<file path="src/rtl/alu_issue_stage.sv">
// Decode-to-execute issue stage: derives the ALU op and operand b from RISC-V fields
// and holds issued operands in a main register backed by a one-entry skid register.
module alu_issue_stage #(
  parameter int W  = 32,
  parameter int CW = 16
) (
  input  logic          clk,
  input  logic          rst,
  input  logic          flush,
  input  logic          in_valid,
  output logic          in_ready,
  input  logic [6:0]    in_opcode,
  input  logic [2:0]    in_funct3,
  input  logic          in_funct7b5,
  input  logic [W-1:0]  in_rs1,
  input  logic [W-1:0]  in_rs2,
  input  logic [W-1:0]  in_imm,
  output logic          out_valid,
  input  logic          out_ready,
  output logic [W-1:0]  alu_a,
  output logic [W-1:0]  alu_b,
  output logic [2:0]    alu_op,
  output logic          out_illegal,
  output logic [CW-1:0] issue_count
);

  localparam logic [2:0] OP_AND = 3'b000;
  localparam logic [2:0] OP_OR  = 3'b001;
  localparam logic [2:0] OP_ADD = 3'b010;
  localparam logic [2:0] OP_SUB = 3'b110;
  localparam logic [2:0] OP_SLT = 3'b111;

  typedef struct packed {
    logic [W-1:0] a;
    logic [W-1:0] b;
    logic [2:0]   op;
    logic         ill;
  } entry_t;

  // Valid/ready: a beat moves on a rising edge only when valid and ready are both
  // high; in_ready depends on registered state (and rst) only, never on out_ready.

  entry_t          dec;
  entry_t          main_q, main_d;
  entry_t          skid_q, skid_d;
  logic            main_valid_q, main_valid_d;
  logic            skid_valid_q, skid_valid_d;
  logic [CW-1:0]   count_q, count_d;
  logic            in_acc, out_acc;

  always_comb begin
    dec     = '{a: in_rs1, b: in_rs2, op: OP_ADD, ill: 1'b0};
    case (in_opcode)
      7'b0110011: begin
        case (in_funct3)
          3'b000:  dec.op = in_funct7b5 ? OP_SUB : OP_ADD;
          3'b111:  dec.op = OP_AND;
          3'b110:  dec.op = OP_OR;
          3'b010:  dec.op = OP_SLT;
          default: dec.ill = 1'b1;
        endcase
      end
      7'b0010011: begin
        dec.b = in_imm;
        case (in_funct3)
          3'b000:  dec.op = OP_ADD;
          3'b111:  dec.op = OP_AND;
          3'b110:  dec.op = OP_OR;
          3'b010:  dec.op = OP_SLT;
          default: begin
            // Unsupported I-type encodings fall back to the generic illegal form.
            dec.b   = in_rs2;
            dec.ill = 1'b1;
          end
        endcase
      end
      7'b0000011, 7'b0100011: dec.b = in_imm;
      7'b1100011:             dec.op = OP_SUB;
      default:                dec.ill = 1'b1;
    endcase
  end

  assign in_ready = !rst && !skid_valid_q;
  assign in_acc   = in_valid && in_ready;
  assign out_acc  = main_valid_q && out_ready;

  always_comb begin
    main_d       = main_q;
    skid_d       = skid_q;
    main_valid_d = main_valid_q;
    skid_valid_d = skid_valid_q;
    count_d      = out_acc ? count_q + 1'b1 : count_q;
    if (flush) begin
      main_valid_d = 1'b0;
      skid_valid_d = 1'b0;
    end else if (!main_valid_q || out_acc) begin
      // Main is free at this edge: refill from skid first to keep FIFO order.
      if (skid_valid_q) begin
        main_d       = skid_q;
        main_valid_d = 1'b1;
        skid_valid_d = 1'b0;
      end else if (in_acc) begin
        main_d       = dec;
        main_valid_d = 1'b1;
      end else begin
        main_valid_d = 1'b0;
      end
    end else if (in_acc) begin
      skid_d       = dec;
      skid_valid_d = 1'b1;
    end
  end

  always_ff @(posedge clk) begin
    if (rst) begin
      main_q       <= '0;
      skid_q       <= '0;
      main_valid_q <= 1'b0;
      skid_valid_q <= 1'b0;
      count_q      <= '0;
    end else begin
      main_q       <= main_d;
      skid_q       <= skid_d;
      main_valid_q <= main_valid_d;
      skid_valid_q <= skid_valid_d;
      count_q      <= count_d;
    end
  end

  assign out_valid   = main_valid_q;
  assign alu_a       = main_q.a;
  assign alu_b       = main_q.b;
  assign alu_op      = main_q.op;
  assign out_illegal = main_q.ill;
  assign issue_count = count_q;

endmodule

</file>
<file path="config.mk">
export PLATFORM = ihp-sg13g2
export DESIGN_NAME = alu_issue_stage
export DESIGN_NICKNAME = d
export VERILOG_FILES = /design/src/rtl/alu_issue_stage.sv
export SDC_FILE = /design/constraint.sdc
export NUM_CORES = 1
export LEC_CHECK = 0
export BUFFER_PORTS_ARGS = -buffer_cell sg13g2_buf_2
export CAP_MARGIN = 20
export CORE_MARGIN = 20
export CORE_UTILIZATION = 39
export CTS_CLUSTER_SIZE = 7
export DETAILED_ROUTE_END_ITERATION = 8
export SKIP_LAST_GASP = 1
export SLEW_MARGIN = 40
export SYNTH_ARGS = -nofsm -noshare
export SYNTH_HDL_FRONTEND = slang
export SYNTH_SLANG_ARGS = --single-unit
</file>
<file path="constraint.sdc">
create_clock -name clk -period 1 [get_ports clk]
set_input_delay 0.1 -clock clk [delete_from_list [all_inputs] [get_ports clk]]
set_output_delay 0.1 -clock clk [all_outputs]
set_load 0.1 [all_outputs]
</file>
Word-level counts from Yosys, hierarchy flattened
Index checks and enable logic that the tools add are counted.
{"block": "op_classes", "n_eq_ne": 8, "div_mod_pow": 0, "n_shift": 0, "add_sub_neg": 1, "order_cmp": 0, "bitwise": 2, "mul": 0, "mux": 12, "n_reduce_logical": 17}
{"operator": "$mux W68", "count": 2}
{"operator": "$pmux W32 S2", "count": 1}
{"operator": "$mux W32", "count": 1}
{"operator": "$pmux W3 S3", "count": 2}
{"operator": "$add A16 B1 Y16 const B", "count": 1}
{"operator": "$eq A7 B6 Y1 const B", "count": 2}
{"operator": "$pmux W3 S4", "count": 1}
{"operator": "$eq A7 B2 Y1 const B", "count": 1}
{"operator": "$eq A7 B5 Y1 const B", "count": 1}
{"operator": "$eq A7 B7 Y1 const B", "count": 1}
{"operator": "$eq A3 B3 Y1 const B", "count": 2}
{"operator": "$reduce_and A3 Y1", "count": 2}
{"operator": "$reduce_or A2 Y1", "count": 3}
{"operator": "$reduce_or A3 Y1", "count": 2}
{"operator": "$reduce_or A4 Y1", "count": 1}
{"operator": "$eq A3 B2 Y1 const B", "count": 1}
{"operator": "$logic_and A1 B1 Y1", "count": 3}
{"operator": "$logic_not A1 Y1", "count": 3}
{"operator": "$logic_not A3 Y1", "count": 1}
{"operator": "$mux W1", "count": 3}
{"operator": "$mux W3", "count": 1}
{"operator": "$not A1 Y1", "count": 2}
{"operator": "$pmux W1 S2", "count": 1}
{"operator": "$reduce_bool A2 Y1", "count": 1}
{"operator": "$logic_or A1 B1 Y1", "count": 1}
{"block": "word_totals", "reg_bits": 154, "n_memories": 0, "wordCells": 51, "romBits": 0, "ramBits": 0, "latch_bits": 0, "out_inout_bits": 86, "inputBits": 112}

Logic depth before layout (Yosys ltp)
Gate-level depths: netlist of run 1.
{"block": "depth", "ltp_word": 6, "mapped_depth": 9, "ltp_nobuf": 5}

Worst setup path after synthesis of run 1
No wires, ideal clock.
{"block": "synth_path", "path_type": "input-to-reg", "startpoint": "input port rst", "endpoint": "register main_q, in the netlist alu_b[0]", "path_stages": 6, "arrival_time_ns": 1.397, "setup_time_ns": 0.129, "setup_slack_ns": -0.526, "t_required_ns": 0.871, "path_buffers": 3, "cell_sequence": "buf_2 buf_1 nor2_1 nand2_2 buf_2 o21ai_1"}
{"block": "synth_via", "elab_chain_cells": 5}
{"element": "start, declared", "line": "8", "rtl": "input logic rst,"}
{"element": "$logic_not A1 Y1", "line": "83", "rtl": "assign in_ready = !rst && !skid_valid_q;"}
{"element": "$logic_and A1 B1 Y1", "line": "83"}
{"element": "via in_ready", "line": "11", "rtl": "output logic in_ready,"}
{"element": "$logic_and A1 B1 Y1", "line": "84", "rtl": "assign in_acc = in_valid && in_ready;"}
{"element": "$reduce_bool A2 Y1 (no source line)"}
{"element": "$reduce_and A3 Y1 (no source line)"}
{"element": "end signal, assigned", "line": "122", "rtl": "main_q <= main_d;"}
{"element": "end, declared", "line": "44", "rtl": "entry_t main_q, main_d;"}
The timed path passes the listed nets, and every way through them passes these cells.
A chain may end at the register's enable or synchronous reset.

Worst setup path in the final report of run 1
{"block": "layout_path", "startpoint": "register main_valid_q (netlist: out_valid)", "endpoint": "register skid_q[20] in the netlist's numbering"}
{"block": "layout_via", "elab_chain_cells": 4, "elab_cells_between_ends": 5, "classes_between": "bitwise (1); reduce/logical (4)"}
{"element": "start, declared", "line": "46", "rtl": "logic main_valid_q, main_valid_d;"}
{"element": "start signal, assigned", "line": "124", "rtl": "main_valid_q <= main_valid_d;"}
{"element": "$logic_not A1 Y1 / $logic_and A1 B1 Y1 (equally long branches)", "line": "96, 85"}
{"element": "$logic_or A1 B1 Y1 *", "line": "96", "rtl": "end else if (!main_valid_q || out_acc) begin"}
{"element": "$not A1 Y1 (no source line) *"}
{"element": "$reduce_and A3 Y1 (no source line) *"}
{"element": "end signal, assigned", "line": "123", "rtl": "skid_q <= skid_d;"}
{"element": "end, declared", "line": "45", "rtl": "entry_t skid_q, skid_d;"}
Every way passes the cells marked *; elsewhere a longest branch is shown, timed or not.

==> results of run 1 <==
[cell usage after synthesis, types with 12 or more instances]
| cell | instances |
|---|---|
| dfrbpq_1 | 154 |
| nand2_1 | 75 |
| nor3_1 | 36 |
| nor2b_1 | 33 |
| o21ai_1 | 70 |
| nor2_1 | 90 |
| buf_1 | 38 |
| a21oi_1 | 108 |
| and4_1 | 34 |
| and2_1 | 33 |
| mux2_1 | 32 |
| xor2_1 | 12 |
| buf_2 | 24 |
| a22oi_1 | 32 |
| nand3_1 | 12 |
[layout make-up]
cell class,instances,area [sq um]
clock buffer,51,1519
clock inverter,6,32.66
fill,1709,12310
inverter,7,39.92
multi-input combinational,596,6479
sequential,154,7566
tie,154,1118
timing repair buffer,443,6145
[cells by family after synthesis]
| family | count (synthesis) | share of synthesized area [%] |
|---|---|---|
| AO/OA/AOI/OAI | 212 | 14.06 |
| XOR/XNOR | 16 | 1.641 |
| buffers and inverters | 83 | 5.770 |
| flip-flops | 154 | 53.31 |
| multiplexers | 32 | 4.103 |
| other | 1 | 0.05129 |
| AND/OR/NAND/NOR | 336 | 21.07 |
[worst register-to-register path: stages, from the launching register on]
cell and delay [ns]:
dfrbpq_2 0.21, buf_1 0.08, nand2b_2 0.06, nor2_2 0.07, and3_1 0.14, buf_8 0.14, buf_16 0.11, buf_16 0.07
o21ai_1 0.07, a21oi_1 0.08
[what timing repair did]
action	4_1_cts	5_1_grt
endpoints found under the setup margin	151	157
endpoints found under the hold margin	46	0
setup buffers	21	12
pin swaps	38	22
resized for setup	150	57
hold buffers	38	0
[registers in the layout, summed over array words and instances (netlist names)]
name	count
skid_q	68
alu_a	32
alu_b	32
issue_count	16
alu_op	3
out_illegal	1
out_valid	1
skid_valid_q	1
[layer usage]
layer / wire [um] / share of wire [%] / vias to the layer above
Metal5: 0 / 0 / -
Metal4: 968 / 2.7 / 0
Metal3: 15170 / 43 / 97
Metal2: 19500 / 55 / 3256
Metal1: - / - / 4010
[stage by stage]
step	hold WS, ns	setup WS (ns)	TNS (ns)
after CTS	0.0006640	-0.1091	-8.457
after floorplan	0.2032	-0.2481	-19.24
after global routing	0.001233	-0.2455	-25.39
after detailed placement	0.2879	-0.2739	-25.11
after global placement	0.2787	-0.1984	-20.26
final	0.01070	-0.1603	-13.44
[worst paths after layout]
| kind | slack, ns | to | start |
|---|---|---|---|
| worst max-delay path | -0.16 | skid_q[20] | out_valid |
| worst min-delay path | 0.01 | skid_q[16] | in_rs2[12] |
| worst min register to register | 0.30 | alu_op[1] | alu_op[1] |
| worst max register to register | -0.16 | skid_q[20] | out_valid |
[power by group through the flow]
| stage | Combinational (uW) | Clock [uW] | Sequential, uW |
|---|---|---|---|
| after global placement | 1360 | 0 | 8640 |
| after detailed placement | 1370 | 0 | 8640 |
| final | 1590 | 6920 | 8580 |
| after CTS | 1560 | 6990 | 8570 |
| after floorplan | 498 | 0 | 9050 |
| after global routing | 1700 | 7310 | 8580 |
==> parameters.txt, run 1 <==
Parameter                              Value

Drt
  Vias ... around 7400
  Detailed-route wire length ... ~36000 um
  Number of violations reported at the end of detailed-routing iteration 0 ... 282
  Routed via count divided by cell count ... approximately 5.2
  Number of iterations in the first detailed-routing pass ... 4
  Count of nets left with antenna violations after detail routing ... 0
  Detailed-route DRC error count ... 0
  WL/cell ... roughly 25 um

Timing
  Fin crit period ... about 1.2 ns
  Total count of max-transition violations in the final report ... 0
  Headroom to the max-slew limit ... about 90%
  Period Utilization, post-route ... 116.0%
  Fmax ... between 800 and 900 MHz
  Worst-case clock skew ... between 0.005 and 0.006 ns
  Crit path setup slack, layout ... -0.1603 ns
  Setup violations, final ... around 150
  Setup repair after global routing missed its margin ... true
  Number of max-fanout violations in the final report ... 1
  Number of endpoints with negative hold slack in the final report ... 0
  Actual slew at the worst max-slew pin ... ~0.25 ns

Logic synthesis
  Leading area contributor after synthesis ... dfrbpq_1
  Share of the synthesized area in the top cell type ... 53.31%
  Summed instance area of the synthesized netlist ... 14150 sq um
  Top area cells in the synthesized netlist ... dfrbpq_1, a21oi_1, nor2_1
  Sequential-to-total area share from yosys stat ... 53.31%
  Warning count from the yosys run ... 1
  Main synth FF type ... dfrbpq_1
  Gate count of the mapped netlist ... 834
  #FFs+latches synth ... between 150 and 200
  Synth cell types ... 29
  Synth Area per Inst ... ~17 sq um

Layout
  Final Non-Filler Cells ... about 1400
  Commonest non-fill, non-tap cells in the layout ... buf_2, tiehi, dfrbpq_1
  Diodes inserted ... 0
  Share of layout cells above drive strength 1 ... roughly two fifths
  Final non-filler cell area ... ~23000 sq um
  Final Core Density ... between 60% and 70%
  Total number of nets in the final design ... ~1500
  Area growth syn-to-layout ... 61.81%
  Most common library cell in the layout ignoring fill and taps ... buf_2

Critical path
  Worst EP required ... roughly 1.2 ns
  Endpoint kind of the worst setup timing path ... flip-flop
  Setup crit start kind ... flip-flop
  Maximum fanout along the worst path ... 8
  Cell depth of the worst flop-to-flop path ... 9
  Cell depth of the worst setup path ... 9
  Maximum single-stage delay on the critical path ... between 0.2 and 0.25 ns
  Top cell family by delay on the critical path ... buffers and inverters
  Most used cell along the critical path ... buf_16
  Data arrival at the endpoint of the critical path ... roughly 1.4 ns
  Setup CP Type ... flip-flop to flip-flop
  Standard cell with the maximum stage delay on the critical path ... dfrbpq_2
  Cell-by-cell listing of the critical path ... buf_1, nand2b_2, nor2_2, and3_1, buf_8, buf_16, buf_16, o21ai_1, a21oi_1
  Number of buffers and inverters on the critical path ... 4

CTS
  Number of sinks driven by the clock tree ... 154
  Post-CTS clock slew at the launch and capture registers of the worst setup and hold paths ... around 0.030 ns
  CTS Buffer Depth ... 3
  TritonCTS buffer count ... slightly below 50
  Clock H-tree levels ... 5
  Clock tree from TritonCTS ... done
  Clock network latency to the later pin of the worst-skew pair ... roughly 0.37 ns
  Root buf cell ... buf_8

GRT
  Global routing's busiest layer ... Metal2
  Initial antenna violation count ... 0
  Via count of the first global-routing pass ... 7812
  Congestion Overflow GR ... 0
  GRT Metal3 Usage ... 13.69%
  Global-route total usage across every layer ... under 10%
  First-pass GRT wire length ... about 53000 um
  Maximum number of pins on one net before global-route repair ... 17
  Metal4 Track Usage GR ... 0.5303%
  Metal2 track demand over resource ... 21.23%

Outcome
  Violations in the final reports ... max-fanout violations, negative setup slack
  Result of the run ... complete, but fails checks

Floorplan
  Initial core utilization ... roughly two fifths
  Horizontal die dimension ... 230.5 um
  Floorplan die area ... 53130 sq um
  Die Height ... 230.5 um
  Area of the core ... 35210 sq um
  Number of well-tap cells placed ... 0
  Io pins ... about 200
  Cell row count ... 49

Power
  Portion of total power attributed to sequential cells ... about 50%
  Portion of total power attributed to the clock network ... about two fifths
  Worst vdd rail ir drop ... about 11000 uV
  Design internal power ... 13940 uW
  Tot Pwr ... approximately 17000 uW
  Leak Pwr ... slightly below 1 uW
  Sw Ratio ... between 10% and 20%
  Switching Power ... approximately 3100 uW
  Total power density per cell area ... between 700 and 800 nW/um^2
  Combinational share of power ... 9.3%

Job
  Number of maximum-capacitance constraint violations ... 0

Placed design
  Post-detail-place hpwl ... between 20000 and 30000 um
  Placement Cell Area ... between 15000 and 20000 sq um
  Global placement routability congestion ... 0.5673
  Port Buffers ... slightly below 200
  Total placed cells including tap cells ... roughly 1300

Hold path
  Number of cells on the worst hold path ... 3
  Path class of the lowest-slack min-delay path ... input pin to flip-flop
Power figures use the tool's default switching activity.
==> run 2, diff against run 1 <==
--- a/config.mk
+++ b/config.mk
@@ -7,7 +7,6 @@
 export LEC_CHECK = 0
 export BUFFER_PORTS_ARGS = -buffer_cell sg13g2_buf_2
 export CAP_MARGIN = 20
-export CORE_MARGIN = 20
 export CORE_UTILIZATION = 39
 export CTS_CLUSTER_SIZE = 7
 export DETAILED_ROUTE_END_ITERATION = 8
==> constraint.sdc (replaced) <==
create_clock -name clk -period 1.4 [get_ports clk]
set_input_delay 0.14 -clock clk [delete_from_list [all_inputs] [get_ports clk]]
set_output_delay 0.14 -clock clk [all_outputs]
set_load 0.1 [all_outputs]
==> parameters.txt, run 2 (synthesized netlist as in run 1, its figures left out) <==
Parameter                              Value

Layout
  Commonest non-fill, non-tap cells in the layout ... buf_2, tiehi, dfrbpq_1
  Area of the multi-input gates ... 5788 sq um (-11%)
  Diodes inserted ... 0 (unchanged)
  Sequential standard cell area ... 7557 sq um (-0.12%)
  Filler cell count ... 2070 (+21%)
  Share of layout cells above drive strength 1 ... 22.63% (-15 points)
  Most common library cell in the layout ignoring fill and taps ... buf_2
  Area growth syn-to-layout ... 38.45%
  Total number of nets in the final design ... 1428 (-5.9%)
  Most flops, register ... skid_q
  Final Non-Filler Cells ... 1321 (-6.4%)
  Number of flip-flops in the largest register ... 68 (unchanged)

Timing
  Actual slew at the worst max-slew pin ... 0.2893 ns (+0.04043 ns)
  Fin crit period ... 1.272 ns (+0.1114 ns)
  Setup violations, final ... 0 (-100%)
  Setup repair after global routing missed its margin ... false
  Total count of max-transition violations in the final report ... 0 (unchanged)
  Number of max-fanout violations in the final report ... 1 (unchanged)
  Number of endpoints with negative hold slack in the final report ... 0 (unchanged)
  Headroom to the max-slew limit ... 88.46% (-1.6 points)
  Post-route setup TNS ... 0 ns (+13.44 ns)
  Period Utilization, post-route ... 90.83% (-25 points)
  Fmax ... 786.4 MHz (-8.8%)
  Worst-case clock skew ... 0.005432 ns (+0.00003047 ns)

Power
  Worst vdd rail ir drop ... 13890 uV (+29%)
  Total power density per cell area ... 613.8 nW/um^2 (-18%)
  Design internal power ... 9824 uW (-30%)
  Portion of total power attributed to the clock network ... 41.1% (+0.6 points)
  Combinational share of power ... 8.0% (-1.3 points)
  Leak Pwr ... 1.130 uW (+15%)
  Switching Power ... 2201 uW (-30%)
  Portion of total power attributed to sequential cells ... 50.9% (+0.7 points)
  Sw Ratio ... 18.30% (-0.10 points)

GRT
  Initial antenna violation count ... 0 (unchanged)
  Maximum number of pins on one net before global-route repair ... 17 (unchanged)
  Via count of the first global-routing pass ... 7542 (-3.5%)
  Global-route total usage across every layer ... 8.530% (-0.11 points)
  First-pass GRT wire length ... 50420 um (-5.7%)
  Congestion Overflow GR ... 0 (unchanged)

Drt
  WL/cell ... 24.76 um (-2.0%)
  Number of violations reported at the end of detailed-routing iteration 0 ... 353 (+25%)
  Number of iterations in the first detailed-routing pass ... 4 (unchanged)
  Routed via count divided by cell count ... 5.391 (+3.3%)
  Detailed-route wire length ... 32710 um (-8.2%)
  Count of nets left with antenna violations after detail routing ... 0 (unchanged)
  Vias ... 7122 (-3.3%)
  Detailed-route DRC error count ... 0 (unchanged)

Critical path
  Data arrival at the endpoint of the critical path ... 1.51 ns (+0.12 ns)
  Capture instance of the worst register-to-register path ... skid_q[1]
  Setup CP Type ... flip-flop to flip-flop
  Cell depth of the worst flop-to-flop path ... 7 (-2)
  R2r setup slk ... 0.13 ns (+0.29 ns)
  Cell-by-cell listing of the critical path ... nand2b_1, nor2_1, and3_1, buf_2, buf_1, nand3_1, a21oi_1
  Top cell family by delay on the critical path ... simple AND/OR/NAND/NOR gates
  Standard cell with the maximum stage delay on the critical path ... dfrbpq_2
  Endpoint kind of the worst setup timing path ... flip-flop
  Number of buffers and inverters on the critical path ... 2 (-2)
  Setup crit start kind ... flip-flop
  Worst EP required ... 1.64 ns (+0.41 ns)
  Crit Reg-Reg Startpoint ... out_valid
  CP Capture Point ... skid_q[1]
  Cell depth of the worst setup path ... 7 (-2)
  Maximum single-stage delay on the critical path ... 0.21 ns (about the same)
  Critical path launch point ... out_valid
  Maximum fanout along the worst path ... 7 (-1)

Hold path
  Hold path startpoint ... in_funct3[0]
  Path class of the lowest-slack min-delay path ... input pin to flip-flop

Outcome
  Result of the run ... complete, but fails checks
  Violations in the final reports ... max-fanout violations

CTS
  Number of sinks driven by the clock tree ... 154 (unchanged)
  Clock tree from TritonCTS ... done
  CTS Buffer Depth ... 3 (unchanged)
  Post-CTS Setup Inserts ... 0 (-100%)
  Post-CTS clock slew at the launch and capture registers of the worst setup and hold paths ... 0.02 ns (about the same)
  Clock network latency to the later pin of the worst-skew pair ... 0.37 ns (about the same)
  TritonCTS buffer count ... 49 (unchanged)
  Root buf cell ... buf_8
  Clock H-tree levels ... 5 (unchanged)

Floorplan
  Cell row count ... 50 (+2.0%)
  Die Height ... 225.5 um (-2.2%)
  Floorplan die area ... 50850 sq um (-4.3%)
  Horizontal die dimension ... 225.5 um (-2.2%)
  Io pins ... 198 (unchanged)
  Area of the core ... 35930 sq um (+2.0%)
  Number of well-tap cells placed ... 0 (unchanged)
  Initial core utilization ... 39.39% (-0.80 points)

Placed design
  Global placement routability congestion ... 0.5780 (+1.9%)
  Total placed cells including tap cells ... 1229 (-4.6%)
  Post-detail-place hpwl ... 25110 um (-5.0%)
  Port Buffers ... 197 (unchanged)

Job
  Number of maximum-capacitance constraint violations ... 0 (unchanged)
-- run 2: cell types whose count changed in the layout (fill, tap and decap cells not counted), moves of 43 or more --
cell / before / now
nand2_1: 22 / 75
nor2_1: 42 / 89
nand2_2: 54 / 1
a21oi_1: 65 / 108
a21oi_2: 43 / 0
nor2_2: 48 / 1
-- run 2: how the worst min path moves through the flow --
stage,end,cells past startpoint
detailed placement,skid_q[37],2
finish,skid_q[1],4
floorplan,skid_q[36],2
global placement,skid_q[3],2
global route,alu_b[14],3
CTS,alu_b[7],3
-- run 2: final cells by class --
cell class	instances	share of cell area [%]
inverter	7	0.1945
multi-input combinational	596	29.54
tie	154	5.704
clock inverter	6	0.1667
sequential	154	38.57
clock buffer	50	7.714
timing repair buffer	354	18.11
-- run 2: per-layer routing --
layer | track usage [%] | wire length (um) | part of all wire, % | vias up
Metal1 | - | - | - | 3828
Metal2 | 20.92 | 17480 | 53 | 3202
Metal3 | 13.87 | 14760 | 45 | 92
Metal4 | 0.04308 | 469 | 1.4 | 0
Metal5 | 0 | 0 | 0 | -
-- run 2: power groups by stage --
stage,Sequential (uW),Combinational [uW],Clock (uW)
2_1_floorplan,6460,294,0
3_3_place_gp,6170,892,0
3_5_place_dp,6170,893,0
4_1_cts,6120,955,5020
5_1_grt,6130,1030,5230
6_report,6120,956,4950
-- run 2: tightest hold or removal path, cell delays in order --
cell     delay, ns
buf_2         0.06
inv_1         0.04
nand3_1       0.05
a21oi_1       0.06
-- run 2: stage by stage --
stage | hold WS, ns | total power (uW) | setup WS (ns) | instance area [sq um] | util, %
2_1_floorplan | 0.2458 | 6755 | 0.004288 | 15280 | -
3_3_place_gp | 0.2842 | 7064 | 0.06144 | 17450 | 48.58
3_5_place_dp | 0.2899 | 7066 | 0.02174 | 17450 | 48.58
4_1_cts | 0.002875 | 12100 | 0.003078 | 19570 | 54.47
5_1_grt | 0.001820 | 12390 | 0.004552 | 19590 | 54.54
6_report | 0.02232 | 12030 | 0.1284 | 19590 | 54.54
-- run 2: repair_timing --
action,in CTS,in global routing
endpoints found under the hold margin,34,1
hold buffers,35,1
setup endpoints to repair,0,33
gates resized for setup,0,5
==> run 3, diff against run 2 <==
--- a/config.mk
+++ b/config.mk
@@ -8,7 +8,7 @@
 export BUFFER_PORTS_ARGS = -buffer_cell sg13g2_buf_2
 export CAP_MARGIN = 20
 export CORE_UTILIZATION = 39
-export CTS_CLUSTER_SIZE = 7
+export CTS_CLUSTER_SIZE = 4
 export DETAILED_ROUTE_END_ITERATION = 8
 export SKIP_LAST_GASP = 1
 export SLEW_MARGIN = 40
==> constraint.sdc (replaced) <==
create_clock -name clk -period 1.15 [get_ports clk]
set_input_delay 0.115 -clock clk [delete_from_list [all_inputs] [get_ports clk]]
set_output_delay 0.115 -clock clk [all_outputs]
set_load 0.1 [all_outputs]
==> parameters.txt, run 3 (synthesized netlist as in run 1, its figures left out) <==
Parameter                              Value

Outcome
  Result of the run ... complete, but fails checks
  Violations in the final reports ... max-fanout violations

Timing
  Final-layout worst hold slack ... 0.01488 ns (-0.007433 ns)
  Number of endpoints with negative hold slack in the final report ... 0 (unchanged)
  Actual slew at the worst max-slew pin ... 0.2435 ns (-0.04574 ns)
  Setup violations, final ... 0 (unchanged)
  Crit path setup slack, layout ... 0.03678 ns (-0.09159 ns)
  Worst-case clock skew ... 0.007804 ns (+0.002373 ns)
  Fin crit period ... 1.113 ns (-0.1584 ns)
  Headroom to the max-slew limit ... 90.29% (+1.8 points)
  Fmax ... 898.3 MHz (+14%)
  Setup repair after global routing missed its margin ... true
  Total count of max-transition violations in the final report ... 0 (unchanged)
  Period Utilization, post-route ... 96.80% (+6.0 points)
  Number of max-fanout violations in the final report ... 1 (unchanged)

Layout
  Final Core Density ... 57.25% (+2.7 points)
  Final non-filler cell area ... 20570 sq um (+5.0%)
  Commonest non-fill, non-tap cells in the layout ... buf_2, tiehi, dfrbpq_1
  Most flops, register ... skid_q
  Area growth syn-to-layout ... 45.32%
  Total number of nets in the final design ... 1477 (+3.4%)
  Number of flip-flops in the largest register ... 68 (unchanged)
  Most common library cell in the layout ignoring fill and taps ... buf_2
  Share of layout cells above drive strength 1 ... 27.59% (+5.0 points)
  Diodes inserted ... 0 (unchanged)

Power
  Leak Pwr ... 1.099 uW (-2.7%)
  Worst vdd rail ir drop ... 13630 uV (-1.9%)
  Total power density per cell area ... 714.9 nW/um^2 (+16%)

Drt
  Detailed-route wire length ... 33320 um (+1.9%)
  Metal2 routed wirelength after detailed routing ... 18270 um (+4.5%)
  Metal4 Wirelength ... 454 um (-3.2%)
  Number of violations reported at the end of detailed-routing iteration 0 ... 316 (-10%)
  Metal3 WL post-DR ... 14600 um (-1.0%)
  Number of iterations in the first detailed-routing pass ... 4 (unchanged)
  Vias ... 7112 (-0.14%)
  Routed via count divided by cell count ... 5.191 (-3.7%)
  Count of nets left with antenna violations after detail routing ... 0 (unchanged)
  Detailed-route DRC error count ... 0 (unchanged)
  WL/cell ... 24.32 um (-1.8%)

CTS
  CTS Buffer Depth ... 3 (unchanged)
  Root buf cell ... buf_8
  Post-CTS clock slew at the launch and capture registers of the worst setup and hold paths ... 0.03 ns (about the same)
  Clock network latency to the later pin of the worst-skew pair ... 0.37 ns (about the same)
  Number of sinks driven by the clock tree ... 154 (unchanged)
  Clock tree from TritonCTS ... done
  Clock H-tree levels ... 5 (unchanged)
  TritonCTS buffer count ... 49 (unchanged)

Placed design
  Global placement routability congestion ... 0.5953 (+3.0%)
  Setup slack after placement ... -0.05107 ns (-0.07281 ns)
  Port Buffers ... 197 (unchanged)
  Post-detail-place hpwl ... 25660 um (+2.2%)
  Placement Cell Area ... 18100 sq um (+3.7%)

Floorplan
  Floorplan die area ... 50850 sq um (unchanged)
  Io pins ... 198 (unchanged)
  Cell row count ... 50 (unchanged)
  Area of the core ... 35930 sq um (unchanged)
  Die Height ... 225.5 um (unchanged)
  Number of well-tap cells placed ... 0 (unchanged)
  Horizontal die dimension ... 225.5 um (unchanged)
  Initial core utilization ... 39.39% (unchanged)

Critical path
  Maximum fanout along the worst path ... 8 (+1)
  Setup crit start kind ... flip-flop
  Worst EP required ... 1.38 ns (-0.26 ns)
  Endpoint kind of the worst setup timing path ... flip-flop
  R2r setup slk ... 0.04 ns (-0.09 ns)
  Data arrival at the endpoint of the critical path ... 1.34 ns (-0.17 ns)
  Setup CP Type ... flip-flop to flip-flop

GRT
  Maximum number of pins on one net before global-route repair ... 17 (unchanged)
  Global-route total usage across every layer ... 8.662% (+0.13 points)
  Via count of the first global-routing pass ... 7775 (+3.1%)
  Initial antenna violation count ... 0 (unchanged)
  Congestion Overflow GR ... 0 (unchanged)
  First-pass GRT wire length ... 51360 um (+1.9%)

Hold path
  Path class of the lowest-slack min-delay path ... input pin to flip-flop

Job
  Number of maximum-capacitance constraint violations ... 0 (unchanged)
-- run 3: changes by cell type in the layout (fill, tap and decap cells not counted), moves of 3 or more --
| cell | previous run | this run |
|---|---|---|
| nand2_1 | 75 | 43 |
| nand2_2 | 1 | 33 |
| buf_8 | 43 | 59 |
| buf_2 | 221 | 230 |
| buf_4 | 7 | 16 |
| dlygate4sd3_1 | 36 | 45 |
| buf_1 | 80 | 85 |
| dfrbpq_1 | 147 | 142 |
| dfrbpq_2 | 7 | 12 |
| nor2_1 | 89 | 86 |
| nor2_2 | 1 | 4 |
-- run 3: power by group --
group,internal (uW),switching (uW),total [uW]
Sequential,7410,39.3,7450
Combinational,462,794,1260
Clock,4150,1850,5990
-- run 3: worst paths after layout --
| check | start | to | depth (start not counted) |
|---|---|---|---|
| worst max register to register | skid_valid_q | alu_b[20] | 8 |
| worst min register to register | skid_q[55] | skid_q[55] | 2 |
| worst min-delay path | in_rs2[6] | skid_q[10] | 3 |
| worst max-delay path | skid_valid_q | alu_b[20] | 8 |
-- run 3: routing by layer --
metal | track usage, % | vias to the layer above | part of all wire (%)
Metal5 | 0 | - | 0
Metal3 | 13.89 | 66 | 44
Metal4 | 0.1378 | 0 | 1.4
Metal2 | 21.41 | 3119 | 55
Metal1 | - | 3927 | -
-- run 3: cell type report --
class / instances / area, sq um
clock buffers: 50 / 1511
clock inverters: 6 / 32.66
fillers: 1974 / 15360
inverters: 7 / 43.55
multi-input cells: 596 / 5928
flip-flops and latches: 154 / 7566
tie cells: 154 / 1118
repair buffers: 403 / 4367
-- run 3: critical path: stages (launching register included) --
cell and delay [ns]:
dfrbpq_2 0.20, inv_4 0.03, a221oi_1 0.12, buf_2 0.14, buf_8 0.10, nand2_2 0.07
buf_4 0.11, buf_8 0.10, o21ai_1 0.10
-- run 3: what timing repair did --
action | in CTS | in global routing
endpoints found under the setup margin | 26 | 132
endpoints found under the hold margin | 48 | 1
setup buffers | 2 | 7
pin swaps | 2 | 8
hold buffers | 44 | 1
gates resized for setup | 3 | 26
-- run 3: stage by stage --
step / cells / total power [uW] / setup TNS [ns]
after floorplan: 987 / 8236 / -1.855
after global placement: 1260 / 8645 / -0.5190
after detailed placement: 1260 / 8653 / -0.6756
after CTS: 1362 / 14780 / 0
after global routing: 1370 / 15140 / -0.3883
final: 1370 / 14700 / 0
